===== config.mk =====
export PLATFORM = asap7
export DESIGN_NAME = alu_multicycle
export DESIGN_NICKNAME = d
export VERILOG_FILES = /design/src/rtl/alu_pkg.sv /design/src/rtl/alu_mul_iter.sv /design/src/rtl/alu_multicycle.sv
export SDC_FILE = /design/constraint.sdc
export NUM_CORES = 1
export LEC_CHECK = 0
export ABC_AREA = 1
export BUFFER_PORTS_ARGS = -buffer_cell BUFx2_ASAP7_75t_R
export CAP_MARGIN = 15
export CORE_ASPECT_RATIO = 0.5
export CORE_MARGIN = 1
export CORE_UTILIZATION = 65
export CORNER = TC
export CTS_CLUSTER_DIAMETER = 20
export DETAILED_ROUTE_END_ITERATION = 8
export PLACE_DENSITY = 0.87
export REMOVE_ABC_BUFFERS = 1
export SETUP_SLACK_MARGIN = 5.0
export SYNTH_ARGS = -nofsm -noshare
export SYNTH_HDL_FRONTEND = slang
export SYNTH_HIERARCHICAL = 1
export SYNTH_MINIMUM_KEEP_SIZE = 0
export SYNTH_SLANG_ARGS = --single-unit

===== constraint.sdc =====
# times in ps, capacitances in fF
create_clock -name clk -period 670 [get_ports clk]
set_clock_uncertainty 5 [all_clocks]
set_input_delay 0 -clock clk [delete_from_list [all_inputs] [get_ports clk]]
set_output_delay 0 -clock clk [all_outputs]
set_load 1 [all_outputs]

===== src/rtl/alu_pkg.sv =====
// rtl/alu_pkg.sv - opcodes, FSM encoding and opcode legality check for the multi-cycle ALU
package alu_pkg;

    localparam logic [3:0] OP_ADD  = 4'd0;
    localparam logic [3:0] OP_AND  = 4'd1;
    localparam logic [3:0] OP_OR   = 4'd2;
    localparam logic [3:0] OP_XOR  = 4'd3;
    localparam logic [3:0] OP_SUB  = 4'd4;
    localparam logic [3:0] OP_SLL  = 4'd5;
    localparam logic [3:0] OP_SRL  = 4'd6;
    localparam logic [3:0] OP_SRA  = 4'd7;
    localparam logic [3:0] OP_MUL  = 4'd8;
    localparam logic [3:0] OP_BEQ  = 4'd9;
    localparam logic [3:0] OP_BNE  = 4'd10;
    localparam logic [3:0] OP_BLT  = 4'd11;
    localparam logic [3:0] OP_BLTU = 4'd12;

    typedef enum logic [1:0] {
        S_IDLE = 2'd0,
        S_MUL  = 2'd1,
        S_DONE = 2'd2
    } state_t;

    function automatic logic is_legal_op(input logic [3:0] op);
        return (op <= OP_BLTU);
    endfunction

endpackage


===== src/rtl/alu_mul_iter.sv =====
// rtl/alu_mul_iter.sv - shift-add multiplier, one multiplier bit per cycle, low DW bits of a*b
module alu_mul_iter #(
    parameter int DW = 8
) (
    input  logic          clk,
    input  logic          rst_n,
    input  logic          flush,
    input  logic          start,
    input  logic [DW-1:0] a,
    input  logic [DW-1:0] b,
    output logic          done,
    output logic [DW-1:0] prod
);

    localparam int CW = $clog2(DW);

    logic [DW-1:0] mcand_q, mcand_d;
    logic [DW-1:0] mplr_q, mplr_d;
    logic [DW-1:0] acc_q, acc_d;
    logic [CW-1:0] cnt_q, cnt_d;
    logic          run_q, run_d;
    logic [DW-1:0] step_sum;

    // The last bit is folded in combinationally so the product is ready on the DW-th edge.
    always_comb begin
        step_sum = acc_q + (mplr_q[0] ? mcand_q : '0);
        done     = run_q && (cnt_q == CW'(DW - 1));
        prod     = step_sum;
    end

    always_comb begin
        mcand_d = mcand_q;
        mplr_d  = mplr_q;
        acc_d   = acc_q;
        cnt_d   = cnt_q;
        run_d   = run_q;
        if (flush) begin
            mcand_d = '0;
            mplr_d  = '0;
            acc_d   = '0;
            cnt_d   = '0;
            run_d   = 1'b0;
        end else if (start) begin
            mcand_d = a;
            mplr_d  = b;
            acc_d   = '0;
            cnt_d   = '0;
            run_d   = 1'b1;
        end else if (run_q) begin
            acc_d   = step_sum;
            mcand_d = mcand_q << 1;
            mplr_d  = mplr_q >> 1;
            cnt_d   = cnt_q + CW'(1);
            run_d   = !done;
        end
    end

    always_ff @(posedge clk or negedge rst_n) begin
        if (!rst_n) begin
            mcand_q <= '0;
            mplr_q  <= '0;
            acc_q   <= '0;
            cnt_q   <= '0;
            run_q   <= 1'b0;
        end else begin
            mcand_q <= mcand_d;
            mplr_q  <= mplr_d;
            acc_q   <= acc_d;
            cnt_q   <= cnt_d;
            run_q   <= run_d;
        end
    end

endmodule


===== src/rtl/alu_multicycle.sv =====
// rtl/alu_multicycle.sv - execute-stage ALU with valid/ready channels, iterative multiply and flush
module alu_multicycle
    import alu_pkg::*;
#(
    parameter int DW   = 8,
    parameter int IMMW = 6
) (
    input  logic            clk,
    input  logic            rst_n,
    input  logic            flush,
    input  logic            in_valid,
    output logic            in_ready,
    input  logic [3:0]      op,
    input  logic [DW-1:0]   a,
    input  logic [DW-1:0]   b,
    input  logic [IMMW-1:0] imm,
    output logic            out_valid,
    input  logic            out_ready,
    output logic [DW-1:0]   result,
    output logic            taken,
    output logic            err,
    output logic            busy
);

    localparam int SHW = $clog2(DW);

    state_t        state_q, state_d;
    logic [DW-1:0] result_q, result_d;
    logic          taken_q, taken_d;
    logic          err_q, err_d;

    logic          accept;
    logic          mul_start;
    logic          mul_done;
    logic [DW-1:0] mul_prod;

    logic [SHW-1:0] shamt;
    logic [DW-1:0]  imm_sx;
    logic [DW-1:0]  alu_res;
    logic           alu_taken;
    logic           alu_err;
    logic           is_branch;
    logic           cond;

    assign in_ready  = !flush && ((state_q == S_IDLE) || ((state_q == S_DONE) && out_ready));
    assign accept    = in_valid && in_ready;
    assign mul_start = accept && (op == OP_MUL);

    alu_mul_iter #(.DW(DW)) u_mul (
        .clk   (clk),
        .rst_n (rst_n),
        .flush (flush),
        .start (mul_start),
        .a     (a),
        .b     (b),
        .done  (mul_done),
        .prod  (mul_prod)
    );

    always_comb begin
        shamt     = b[SHW-1:0];
        imm_sx    = DW'($signed(imm));
        alu_res   = '0;
        is_branch = 1'b0;
        cond      = 1'b0;
        alu_err   = !is_legal_op(op);
        case (op)
            OP_ADD:  alu_res = a + b;
            OP_AND:  alu_res = a & b;
            OP_OR:   alu_res = a | b;
            OP_XOR:  alu_res = a ^ b;
            OP_SUB:  alu_res = a - b;
            OP_SLL:  alu_res = a << shamt;
            OP_SRL:  alu_res = a >> shamt;
            OP_SRA:  alu_res = $signed(a) >>> shamt;
            OP_BEQ:  begin is_branch = 1'b1; cond = (a == b); end
            OP_BNE:  begin is_branch = 1'b1; cond = (a != b); end
            OP_BLT:  begin is_branch = 1'b1; cond = ($signed(a) < $signed(b)); end
            OP_BLTU: begin is_branch = 1'b1; cond = (a < b); end
            default: alu_res = '0;
        endcase
        alu_taken = is_branch && cond;
        if (is_branch) begin
            alu_res = cond ? imm_sx : DW'(1);
        end
    end

    // Flush wins over everything, including a result handshake or a coincident accept.
    always_comb begin
        state_d  = state_q;
        result_d = result_q;
        taken_d  = taken_q;
        err_d    = err_q;
        if (flush) begin
            state_d  = S_IDLE;
            result_d = '0;
            taken_d  = 1'b0;
            err_d    = 1'b0;
        end else begin
            case (state_q)
                S_IDLE, S_DONE: begin
                    if (accept) begin
                        if (op == OP_MUL) begin
                            state_d = S_MUL;
                        end else begin
                            state_d  = S_DONE;
                            result_d = alu_res;
                            taken_d  = alu_taken;
                            err_d    = alu_err;
                        end
                    end else if ((state_q == S_DONE) && out_ready) begin
                        state_d = S_IDLE;
                    end
                end
                S_MUL: begin
                    if (mul_done) begin
                        state_d  = S_DONE;
                        result_d = mul_prod;
                        taken_d  = 1'b0;
                        err_d    = 1'b0;
                    end
                end
                default: state_d = S_IDLE;
            endcase
        end
    end

    always_ff @(posedge clk or negedge rst_n) begin
        if (!rst_n) begin
            state_q  <= S_IDLE;
            result_q <= '0;
            taken_q  <= 1'b0;
            err_q    <= 1'b0;
        end else begin
            state_q  <= state_d;
            result_q <= result_d;
            taken_q  <= taken_d;
            err_q    <= err_d;
        end
    end

    assign out_valid = (state_q == S_DONE);
    assign busy      = (state_q == S_MUL);
    assign result    = result_q;
    assign taken     = taken_q;
    assign err       = err_q;

endmodule


==> reports/summary.txt, run 1 <==
run status: complete, but fails checks
violated checks: hold timing
clock slew at reported path FFs: 25 ps
Routed WL: 1625 µm
DRT Pass-1 Iters: 4
most common cell after layout, fill and taps aside: INVx1
Hold Crit Class: in -> async
Starting Density: 0.6657
Syn. warnings: 33
largest fanout on the critical path: 20
Final Hold Viols: 7
die area: 159.1 µm²
WL/cell: 2.019 µm
Num CTS Buffers: 5
post-CTS setup buffers: 0
placed wire-length estimate: 1262 µm
Mapped Cells: 644
DR vias/cell: 7.252
clock sinks: 40
n_diodes: 0
H-tree Lvls: 2
Slowest-stage cell, CP: DFFASRHQNx1
leakage power: 59.02 nW
most frequent cells in the layout: 110 x INVx1, 86 x NOR2x1, 85 x NAND2x1, 82 x BUFx2, 51 x OAI21x1
period utilisation layout: 0.6343
CTS root buf: BUFx4
number of top-level pins: 44
Total Routing Usage GR: 0.1286
Worst EP arrival: 459 ps
first-pass GRT wire length: 2633 µm
vias in the first global route: 5453
Overflow after GRT: 0
largest net degree at the start of global routing: 41
crit-path max cell delay: 75 ps
startpoint types: flop
die height: 9.432 µm
Cell Area, Synth: 71.81 µm²
DRC Markers: 0
DR iter-0 viols: 141
setup TNS: 0 ps
Max-cap violations: 0
r2r setup slk: 245 ps
setup violators final: 0
antenna viol nets, final: 0
vias after detailed routing: 5838
post-synthesis cell type count: 42
# rows: 27
CTS tree: done
unrepaired setup endpoints after global routing: false
FF-to-FF path depth: 8
VDD IR-drop max: 0.001424 V
die boundary width: 16.86 µm
Clock Latency Late Sink: 56 ps
WP data required: 704 ps
Fmax: 2.353 GHz
Longest Clk Path Bufs: 2
Slew headroom: 0.4094
syn_area_per_cell: 0.1115 µm²
Port-buffer cells: 43
R2R Path End: u_mul/mcand_q[6]
Synth Register Bits: 40
CP Capture Type: flop
share of layout cells above drive strength 1: 0.2370
Slew Limit Fails: 0
buffers and inverters on the worst path: 2
final critical-path required period: 425.0 ps
Synth Flop Type: DFFASRHQNx1
RR Startpoint: state_q[0]
ys async rst share: 1.000
Least-Margin Pin Slew: 189.0 ps
nets: 785
worst-path cell chain: INVx2, NOR2x1, OA21x2, AND3x1, NOR2x1, AND2x2, INVx1, OA21x2
CP top delay family: simple AND/OR/NAND/NOR gates
critical path class: reg -> reg
Pwr Density: 2356 nW/µm²
global placement routability congestion: 0.6120
Area Growth Syn to Fin: 11.21%
core area: 107.9 µm²
Hold WS: -4.459 ps
post-synthesis sequential area ratio: 0.2112
[cell usage after synthesis (2+ instances only)]
cell type | n | area share
XOR2x2 | 14 | 0.031
OA21x2 | 18 | 0.026
AO32x1 | 7 | 0.011
AO221x1 | 6 | 0.012
INVx2 | 10 | 0.0081
AOI22x1 | 9 | 0.018
OA211x2 | 2 | 0.0032
INVx3 | 2 | 0.0020
AO21x1 | 34 | 0.041
AND3x1 | 14 | 0.017
OAI22x1 | 4 | 0.0081
AOI21x1 | 46 | 0.075
NOR2x1 | 86 | 0.10
BUFx3 | 8 | 0.0097
NAND2x1 | 85 | 0.10
XNOR2x1 | 2 | 0.0049
AOI211x1 | 3 | 0.0073
NOR2x2 | 8 | 0.016
FAx1 | 4 | 0.011
AO22x2 | 2 | 0.0041
TIEHIx1 | 2 | 0.0012
OAI21x1 | 51 | 0.083
NOR3x1 | 3 | 0.0067
BUFx2 | 8 | 0.0081
NAND3x1 | 12 | 0.027
BUFx6f | 3 | 0.0061
INVx1 | 110 | 0.067
NAND2x2 | 4 | 0.0081
OR3x1 | 10 | 0.012
INVx4 | 3 | 0.0037
AO22x1 | 4 | 0.0073
AND2x2 | 21 | 0.026
DFFASRHQNx1 | 40 | 0.21
[layer usage]
metal / up-vias / wire (µm) / global-route usage
M1: 2223 / - / -
M6: 0 / 0 / 0
M2: 3120 / 541 / 0.2961
M5: 0 / 39 / 0.02246
M4: 48 / 223 / 0.02933
M7: - / 0 / 0
M3: 447 / 821 / 0.2714
[cell families (layout without fill, tap and decap cells)]
logic type                 after synthesis  in the layout  synth area share
other                                    2             40          0.001218
DFF                                     40             40            0.2112
buffers and inverters                  146            215            0.1101
adders and majority gates                5              5           0.01320
xor gates and xnor gates                18             18           0.04081
and+or+nand+nor                        247            247            0.3271
AOI/OAI and AO/OA                      186            186            0.2964
[power breakdown]
part | internal (mW) | switching, mW
registers | 0.0513 | 0.00391
logic | 0.0310 | 0.0533
clock network | 0.0241 | 0.0245
total | 0.106 | 0.0816
[worst reg2reg max path, stage by stage (launching register included)]
cell         delay [ps]
DFFASRHQNx1          75
INVx2                22
NOR2x1               18
OA21x2               29
AND3x1               44
NOR2x1               46
AND2x2               65
INVx1                64
OA21x2               39
[final cells by class]
type | instances | area (µm²)
Clock inverter | 1 | 0.07290
Multi-Input combinational cell | 456 | 48.65
Tap cell | 54 | 1.575
Sequential cell | 40 | 15.16
Tie cell | 40 | 1.750
Timing Repair Buffer | 82 | 5.978
Clock buffer | 7 | 0.8602
Fill cell | 544 | 28.01
Inverter | 125 | 5.803
[through the flow]
| stage | power [mW] | cells | worst slack (ps) | cell area (µm²) | utilization |
|---|---|---|---|---|---|
| 3_3_place_gp | 0.1347 | 758 | 223.7 | 76.08 | 0.7053 |
| 2_1_floorplan | 0.1160 | 661 | 297.5 | 71.37 | - |
| 5_1_grt | 0.1935 | 805 | 238.7 | 79.85 | 0.7403 |
| 3_5_place_dp | 0.1358 | 758 | 210.4 | 76.08 | 0.7053 |
| 4_1_cts | 0.1858 | 805 | 261.3 | 79.85 | 0.7403 |
| 6_report | 0.1881 | 805 | 245.0 | 79.85 | 0.7403 |
[how the worst max path moves through the flow]
stage	from	end	slack [ps]	cells past startpoint
after floorplan	u_mul/mplr_q[0]	result[6]	297	10
after global placement	b[1]	result[7]	224	15
after detailed placement	b[1]	result[7]	210	15
after CTS	state_q[0]	u_mul/mcand_q[6]	261	8
after global routing	state_q[0]	u_mul/mcand_q[6]	239	8
final	state_q[0]	u_mul/mcand_q[6]	245	8
[flip-flops by register name, indices dropped and copies added (netlist names)]
| register | cells |
|---|---|
| u_mul/acc_q | 8 |
| u_mul/mplr_q | 8 |
| u_mul/mcand_q | 8 |
| err | 1 |
| result | 8 |
| taken | 1 |
| u_mul/cnt_q | 3 |
| state_q | 2 |
| u_mul/run_q | 1 |
[what timing repair did]
action | CTS | global route
gates resized for setup | 0 | 0
endpoints found under the hold margin | 67 | 0
hold buffers | 39 | 0
Note: power is estimated with default switching activity, not from simulation.
==> inputs of run 2 (changes only) <==
- CORE_UTILIZATION: 65 -> 56
- PLACE_DENSITY: 0.87 -> 0.8
- clock period: 670 -> 355 ps (I/O delays scaled with it)
==> run 2 against run 1 <==
Against the previous run:
- the run still ends with hold timing unresolved
- register-to-register slack got worse by 230 ps
- clock-buffer cell count did not move
- sequential share of layout area fell by 0.44 points
- final area rose by 2.4%
- hold slack got worse by 1.7 ps
- total power rose by 86%
- critical endpoint is now result[6]
- global-route usage fell by 1.7 points
- sequential power rose by 88%
==> reports/summary.txt, run 2 (same netlist as run 1, synthesis figures left out) <==
global placement routability congestion: 0.6184 (+1.0%)
largest net degree at the start of global routing: 41 (unchanged)
Slew Limit Fails: 0 (unchanged)
Fmax: 2.984 GHz (+27%)
Routed WL: 1582 µm (-2.6%)
Total Routing Usage GR: 0.1113 (-0.01723)
CTS tree: done
startpoint types: flop
Pwr Density: 4288 nW/µm² (+82%)
area of the multi-input gates: 48.65 µm² (unchanged)
vias after detailed routing: 5795 (-0.74%)
run status: complete, but fails checks
die area: 180.3 µm² (+13%)
Final Hold Viols: 6 (-1)
leakage power: 61.46 nW (+4.1%)
period utilisation layout: 0.9440 (+0.3097)
RR Startpoint: u_mul/mplr_q[0]
first-pass GRT wire length: 2572 µm (-2.3%)
Overflow after GRT: 0 (unchanged)
nets: 806 (+2.7%)
CP Capture Type: flop
Hold WS: -6.160 ps (-1.701 ps)
Area Growth Syn to Fin: 13.85%
critical path class: reg -> reg
most frequent cells in the layout: 109 x INVx1, 86 x NOR2x1, 85 x NAND2x1, 82 x BUFx2, 51 x OAI21x1
DR iter-0 viols: 72 (-49%)
clock slew at reported path FFs: 23 ps (-2 ps)
Max-cap violations: 0 (unchanged)
fillers: 697 (+28%)
vias in the first global route: 5351 (-1.9%)
total power: 350.6 µW (+86%)
clock sinks: 40 (unchanged)
final design utilization: 0.6532 (-0.08714)
number of top-level pins: 44 (unchanged)
Slowest-stage cell, CP: DFFASRHQNx1
die height: 10.01 µm (+6.1%)
Least-Margin Pin Slew: 187.0 ps (-2.028 ps)
r2r setup slk: 20 ps (-225 ps)
Slew headroom: 0.4157 (+0.006339)
Num CTS Buffers: 5 (unchanged)
DRC Markers: 0 (unchanged)
die boundary width: 18.01 µm (+6.8%)
setup violators final: 0 (unchanged)
crit path to: result[6]
Clock Latency Late Sink: 56 ps (about the same)
post-CTS setup buffers: 0 (unchanged)
worst-path cell chain: BUFx6f, NOR2x1, NAND2x1, FAx1, NAND3x1, NOR3x1, OAI21x1, NAND2x1, INVx1, AOI21x1, AOI21x1
most common cell after layout, fill and taps aside: INVx1
DR vias/cell: 6.990 (-3.6%)
Longest Clk Path Bufs: 2 (unchanged)
final critical-path required period: 335.1 ps (-89.86 ps)
core area: 125.2 µm² (+16%)
share of layout cells above drive strength 1: 0.2581 (+0.02109)
n_diodes: 0 (unchanged)
WP data required: 389 ps (-315 ps)
unrepaired setup endpoints after global routing: false
FF-to-FF path depth: 11 (+3)
H-tree Lvls: 2 (unchanged)
# rows: 29 (+7.4%)
antenna viol nets, final: 0 (unchanged)
violated checks: hold timing
Hold Crit Class: in -> async
Worst Setup SP: u_mul/mplr_q[0]
sequential cell area: 15.16 µm² (unchanged)
Stages on worst setup path: 11 (+3)
buffers and inverters on the worst path: 2 (unchanged)
largest fanout on the critical path: 12 (-40%)
CP top delay family: simple AND/OR/NAND/NOR gates
Starting Density: 0.5737 (-0.09198)
DRT Pass-1 Iters: 4 (unchanged)
crit-path max cell delay: 61 ps (-14 ps)
placed wire-length estimate: 1292 µm (+2.4%)
CTS root buf: BUFx4
R2R Path End: result[6]
Port-buffer cells: 43 (unchanged)
VDD IR-drop max: 0.002034 V (+43%)
Worst EP arrival: 369 ps (-90 ps)
WL/cell: 1.908 µm (-5.5%)
[run 2: changes by cell type in the layout (fill, tap and decap cells not counted)]
cell,change
BUFx3,+21
INVx1,-1
INVx2,+1
INVx3,-1
BUFx8,-2
BUFx10,+1
BUFx6f,+1
[run 2: worst min path at each step]
stage | startpoint | endpoint | slack (ps) | cells after the start
floorplan | rst_n | err | -26 | 0
global placement | b[7] | u_mul/mplr_q[7] | 27 | 2
detailed placement | b[7] | u_mul/mplr_q[7] | 26 | 2
CTS | rst_n | result[6] | 0.5 | 3
global route | b[4] | u_mul/mplr_q[4] | 0.3 | 4
finish | rst_n | result[4] | -6 | 3
[run 2: layer usage]
| layer | track usage | wire, µm | up-vias |
|---|---|---|---|
| M7 | 0 | 0 | - |
| M6 | 0 | 0 | 0 |
| M5 | 0.02292 | 48 | 0 |
| M4 | 0.02180 | 208 | 44 |
| M3 | 0.2292 | 764 | 393 |
| M2 | 0.2633 | 560 | 3093 |
| M1 | - | - | 2265 |
[run 2: final cells by class]
cell class | count | area share
Multi-Input combinational cell | 456 | 0.5951
Timing Repair Buffer | 103 | 0.09649
Tie cell | 40 | 0.02140
Inverter | 125 | 0.07116
Clock buffer | 7 | 0.009631
Tap cell | 58 | 0.02069
Sequential cell | 40 | 0.1855
[run 2: metrics by stage]
| stage | area, µm² | setup slack [ps] | instances | hold slack (ps) | setup TNS, ps |
|---|---|---|---|---|---|
| finish | 81.75 | 19.89 | 829 | -6.160 | 0 |
| floorplan | 71.37 | -17.53 | 661 | -26.16 | -32.81 |
| detailed placement | 78.18 | 5.859 | 784 | 26.44 | 0 |
| global route | 81.75 | 5.188 | 829 | 0.3439 | 0 |
| CTS | 81.75 | 19.28 | 829 | 0.4906 | 0 |
| global placement | 78.18 | 14.31 | 784 | 26.67 | 0 |
[run 2: worst min-delay path: cells and delay by family]
kind,cells,cell delay [ps]
buffers and inverters,3,99
[run 2: repair_timing]
item | in CTS | in global routing
pin swaps | 0 | 2
hold endpoints to repair | 68 | 0
resized for setup | 1 | 0
hold buffers | 38 | 0
cloned | 0 | 0
endpoints found under the setup margin | 1 | 1
[run 2: power by group]
part | internal, mW | switching (mW)
registers | 0.0969 | 0.00676
clock network | 0.0401 | 0.0426
logic | 0.0636 | 0.101
total | 0.201 | 0.150
==> inputs of run 3 (changes only) <==
- CORE_UTILIZATION: 56 -> 55
- PLACE_DENSITY: 0.8 -> 0.79
- SYNTH_HIERARCHICAL: 1 -> not set
- SYNTH_MINIMUM_KEEP_SIZE: 0 -> not set
==> run 3 against run 2 <==
Against the previous run:
- first-iteration DRC count up 81%
- the run ends with setup timing unresolved
- clock-buffer cell count shrank 1
- critical path type unchanged
- largest power group unchanged
- combinational power is essentially flat
- register-to-register slack worse by 68 ps
==> reports/summary.txt, run 3 <==
core area: 117.6 µm² (-6.1%)
Worst EP arrival: 439 ps (+70 ps)
final design utilization: 0.6713 (+0.01806)
Longest Clk Path Bufs: 2 (unchanged)
Placed Area: 75.20 µm² (-3.8%)
fillers: 651 (-6.6%)
Cell Area, Synth: 67.17 µm² (-6.5%)
Design Area, Final: 78.92 µm² (-3.5%)
most frequent cells in the layout: 98 x INVx1, 98 x NAND2x1, 82 x BUFx2, 65 x NOR2x1
M4 Wirelength: 201 µm (-3.4%)
nets: 777 (-3.6%)
vias after detailed routing: 5563 (-4.0%)
Final Hold Viols: 0 (-6)
violated checks: setup timing
WL/cell: 1.903 µm (-0.26%)
placed wire-length estimate: 1244 µm (-3.7%)
share of layout cells above drive strength 1: 0.3063 (+0.04824)
Slew Limit Fails: 0 (unchanged)
Commonest cells post-synth: 98 x INVx1, 98 x NAND2x1, 65 x NOR2x1, 40 x DFFASRHQNx1, 36 x AND2x2
Hold WS: 5.651 ps (+11.81 ps)
Stages on worst setup path: 12 (+1)
Pwr Density: 4399 nW/µm² (+2.6%)
vias in the first global route: 5201 (-2.8%)
CTS tree: done
WL M3: 749 µm (-2.0%)
Slowest-stage cell, CP: DFFASRHQNx1
largest fanout on the critical path: 5 (-7)
crit path to: result[7]
Area Growth Syn to Fin: 17.50%
CP Capture Type: flop
Mapped Cells: 595 (-7.6%)
Yosys top cell by area: DFFASRHQNx1
n_diodes: 0 (unchanged)
Comb power frac: 0.477 (+0.009)
Starting Density: 0.5713 (-0.002432)
Routed M2 length: 519 µm (-7.3%)
DR vias/cell: 6.980 (-0.15%)
P_sw: 149.2 µW (-0.48%)
Slew headroom: 0.4510 (+0.03529)
clock slew at reported path FFs: 26 ps (+3 ps)
DRT Pass-1 Iters: 4 (unchanged)
run status: complete, but fails checks
RR Startpoint: u_mul.mplr_q[0]
Port-buffer cells: 43 (unchanged)
area of the multi-input gates: 45.59 µm² (-6.3%)
die boundary width: 17.63 µm (-2.1%)
DR iter-0 viols: 130 (+81%)
ys async rst share: 1.000 (unchanged)
Max-cap violations: 0 (unchanged)
CP top delay family: compound AO/OA/AOI/OAI gates
critical path class: reg -> reg
setup violators final: 4 (+4)
die area: 173.0 µm² (-4.0%)
sw frac: 0.4297 (+0.002125)
Num CTS Buffers: 5 (unchanged)
Synth Flop Type: DFFASRHQNx1
Worst Setup SP: u_mul.mplr_q[0]
syn_area_per_cell: 0.1129 µm² (+1.2%)
Crit path top cell by count: AO21x1
period utilisation layout: 1.136 (+0.1919)
Hold Crit Class: in -> reg
Clock Latency Late Sink: 57 ps (about the same)
global placement routability congestion: 0.6371 (+3.0%)
number of top-level pins: 44 (unchanged)
R2R Path End: result[7]
crit-path max cell delay: 79 ps (+19 ps)
# rows: 28 (-3.4%)
worst-path cell chain: OR3x1, INVx1, AO21x1, AOI21x1, AO21x1, AO21x1, FAx1, FAx1, XOR2x2, XNOR2x2, OA21x2, AOI21x1
largest net degree at the start of global routing: 41 (unchanged)
leading post-synthesis cells by cell area: DFFASRHQNx1 23%, NAND2x1 13%, NOR2x1 8.5%
area fraction of the dominant cell type after synthesis: 0.2257 (+0.01458)
VDD IR-drop max: 0.001900 V (-6.6%)
post-synthesis sequential area ratio: 0.2257 (+0.01458)
share of total power in the clock network: 0.252 (+0.016)
Syn. warnings: 1 (-97%)
H-tree Lvls: 2 (unchanged)
die height: 9.814 µm (-1.9%)
DRC Markers: 0 (unchanged)
unrepaired setup endpoints after global routing: true
post-synthesis cell type count: 34 (-19%)
leakage power: 61.04 nW (-0.69%)
FF-to-FF path depth: 12 (+1)
Post-Place Setup Slack: -55.47 ps (-61.33 ps)
setup TNS: -114.6 ps (-114.6 ps)
Total Routing Usage GR: 0.1092 (-0.002108)
post-CTS setup buffers: 0 (unchanged)
antenna viol nets, final: 0 (unchanged)
CTS root buf: BUFx4
Int Power: 197.9 µW (-1.3%)
Synth Register Bits: 40 (unchanged)
Least-Margin Pin Slew: 175.7 ps (-11.29 ps)
buffers and inverters on the worst path: 1 (-1)
first-pass GRT wire length: 2439 µm (-5.2%)
Fmax: 2.480 GHz (-17%)
startpoint types: flop
sequential cell area: 15.16 µm² (unchanged)
Flop pwr share: 0.272 (-0.024)
clock sinks: 40 (unchanged)
WP data required: 391 ps (about the same)
Overflow after GRT: 0 (unchanged)
r2r setup slk: -48 ps (-68 ps)
final worst setup slack: -48.22 ps (-68.11 ps)
Routed WL: 1517 µm (-4.1%)
Max Used Layer: M6
final critical-path required period: 403.2 ps (+68.11 ps)
run 3: power groups by stage:
stage,logic (mW),clock network [mW],registers (mW)
finish,0.166,0.0873,0.0943
CTS,0.164,0.0879,0.0942
global route,0.173,0.0914,0.0947
detailed placement,0.156,0,0.0968
global placement,0.155,0,0.0966
floorplan,0.112,0,0.0960
run 3: per-layer routing:
layer / vias to the layer above / track usage
M1: 2150 / -
M2: 2944 / 0.2599
M3: 408 / 0.2244
M4: 57 / 0.02117
M5: 4 / 0.02246
M6: 0 / 0
M7: - / 0
run 3: what timing repair did:
action | in CTS | in global routing
cloned | 0 | 0
endpoints found under the setup margin | 4 | 4
pin swaps | 10 | 1
gates resized for setup | 0 | 0
endpoints found under the hold margin | 59 | 0
hold buffers | 39 | 0
run 3: how the worst min path moves through the flow:
stage	cells after the start	start	slack, ps	to
6_report	5	b[5]	6	u_mul.mplr_q[5]
5_1_grt	4	a[6]	3	u_mul.mcand_q[6]
4_1_cts	4	a[6]	4	u_mul.mcand_q[6]
3_5_place_dp	3	imm[1]	27	result[1]
3_3_place_gp	3	imm[1]	27	result[1]
2_1_floorplan	0	rst_n	-26	err
run 3: layout make-up:
class / instances / area share
multi-input cells: 430 / 0.5777
flip-flops and latches: 40 / 0.1921
repair buffers: 121 / 0.1190
inverters: 102 / 0.05727
tie cells: 40 / 0.02217
well taps: 56 / 0.02069
clock buffers: 6 / 0.009052
clock inverters: 2 / 0.002032
run 3: per-stage QoR:
| step | std cells | power (mW) |
|---|---|---|
| 3_3_place_gp | 750 | 0.2513 |
| 4_1_cts | 797 | 0.3466 |
| 5_1_grt | 797 | 0.3591 |
| 2_1_floorplan | 612 | 0.2079 |
| 6_report | 797 | 0.3472 |
| 3_5_place_dp | 750 | 0.2529 |
run 3: cell families after synthesis:
| family | Yosys count | synth area share |
|---|---|---|
| other cells | 1 | 0.0006512 |
| simple gates | 252 | 0.3545 |
| flops | 40 | 0.2257 |
| xor+xnor | 21 | 0.05014 |
| buf+inv | 124 | 0.09486 |
| fa+ha+maj | 6 | 0.01823 |
| compound gates | 151 | 0.2559 |
run 3: tightest hold or removal path, delay by kind of cell:
kind,cells,cell delay [ps]
compound gates,1,25
buf+inv,3,50
simple gates,1,10
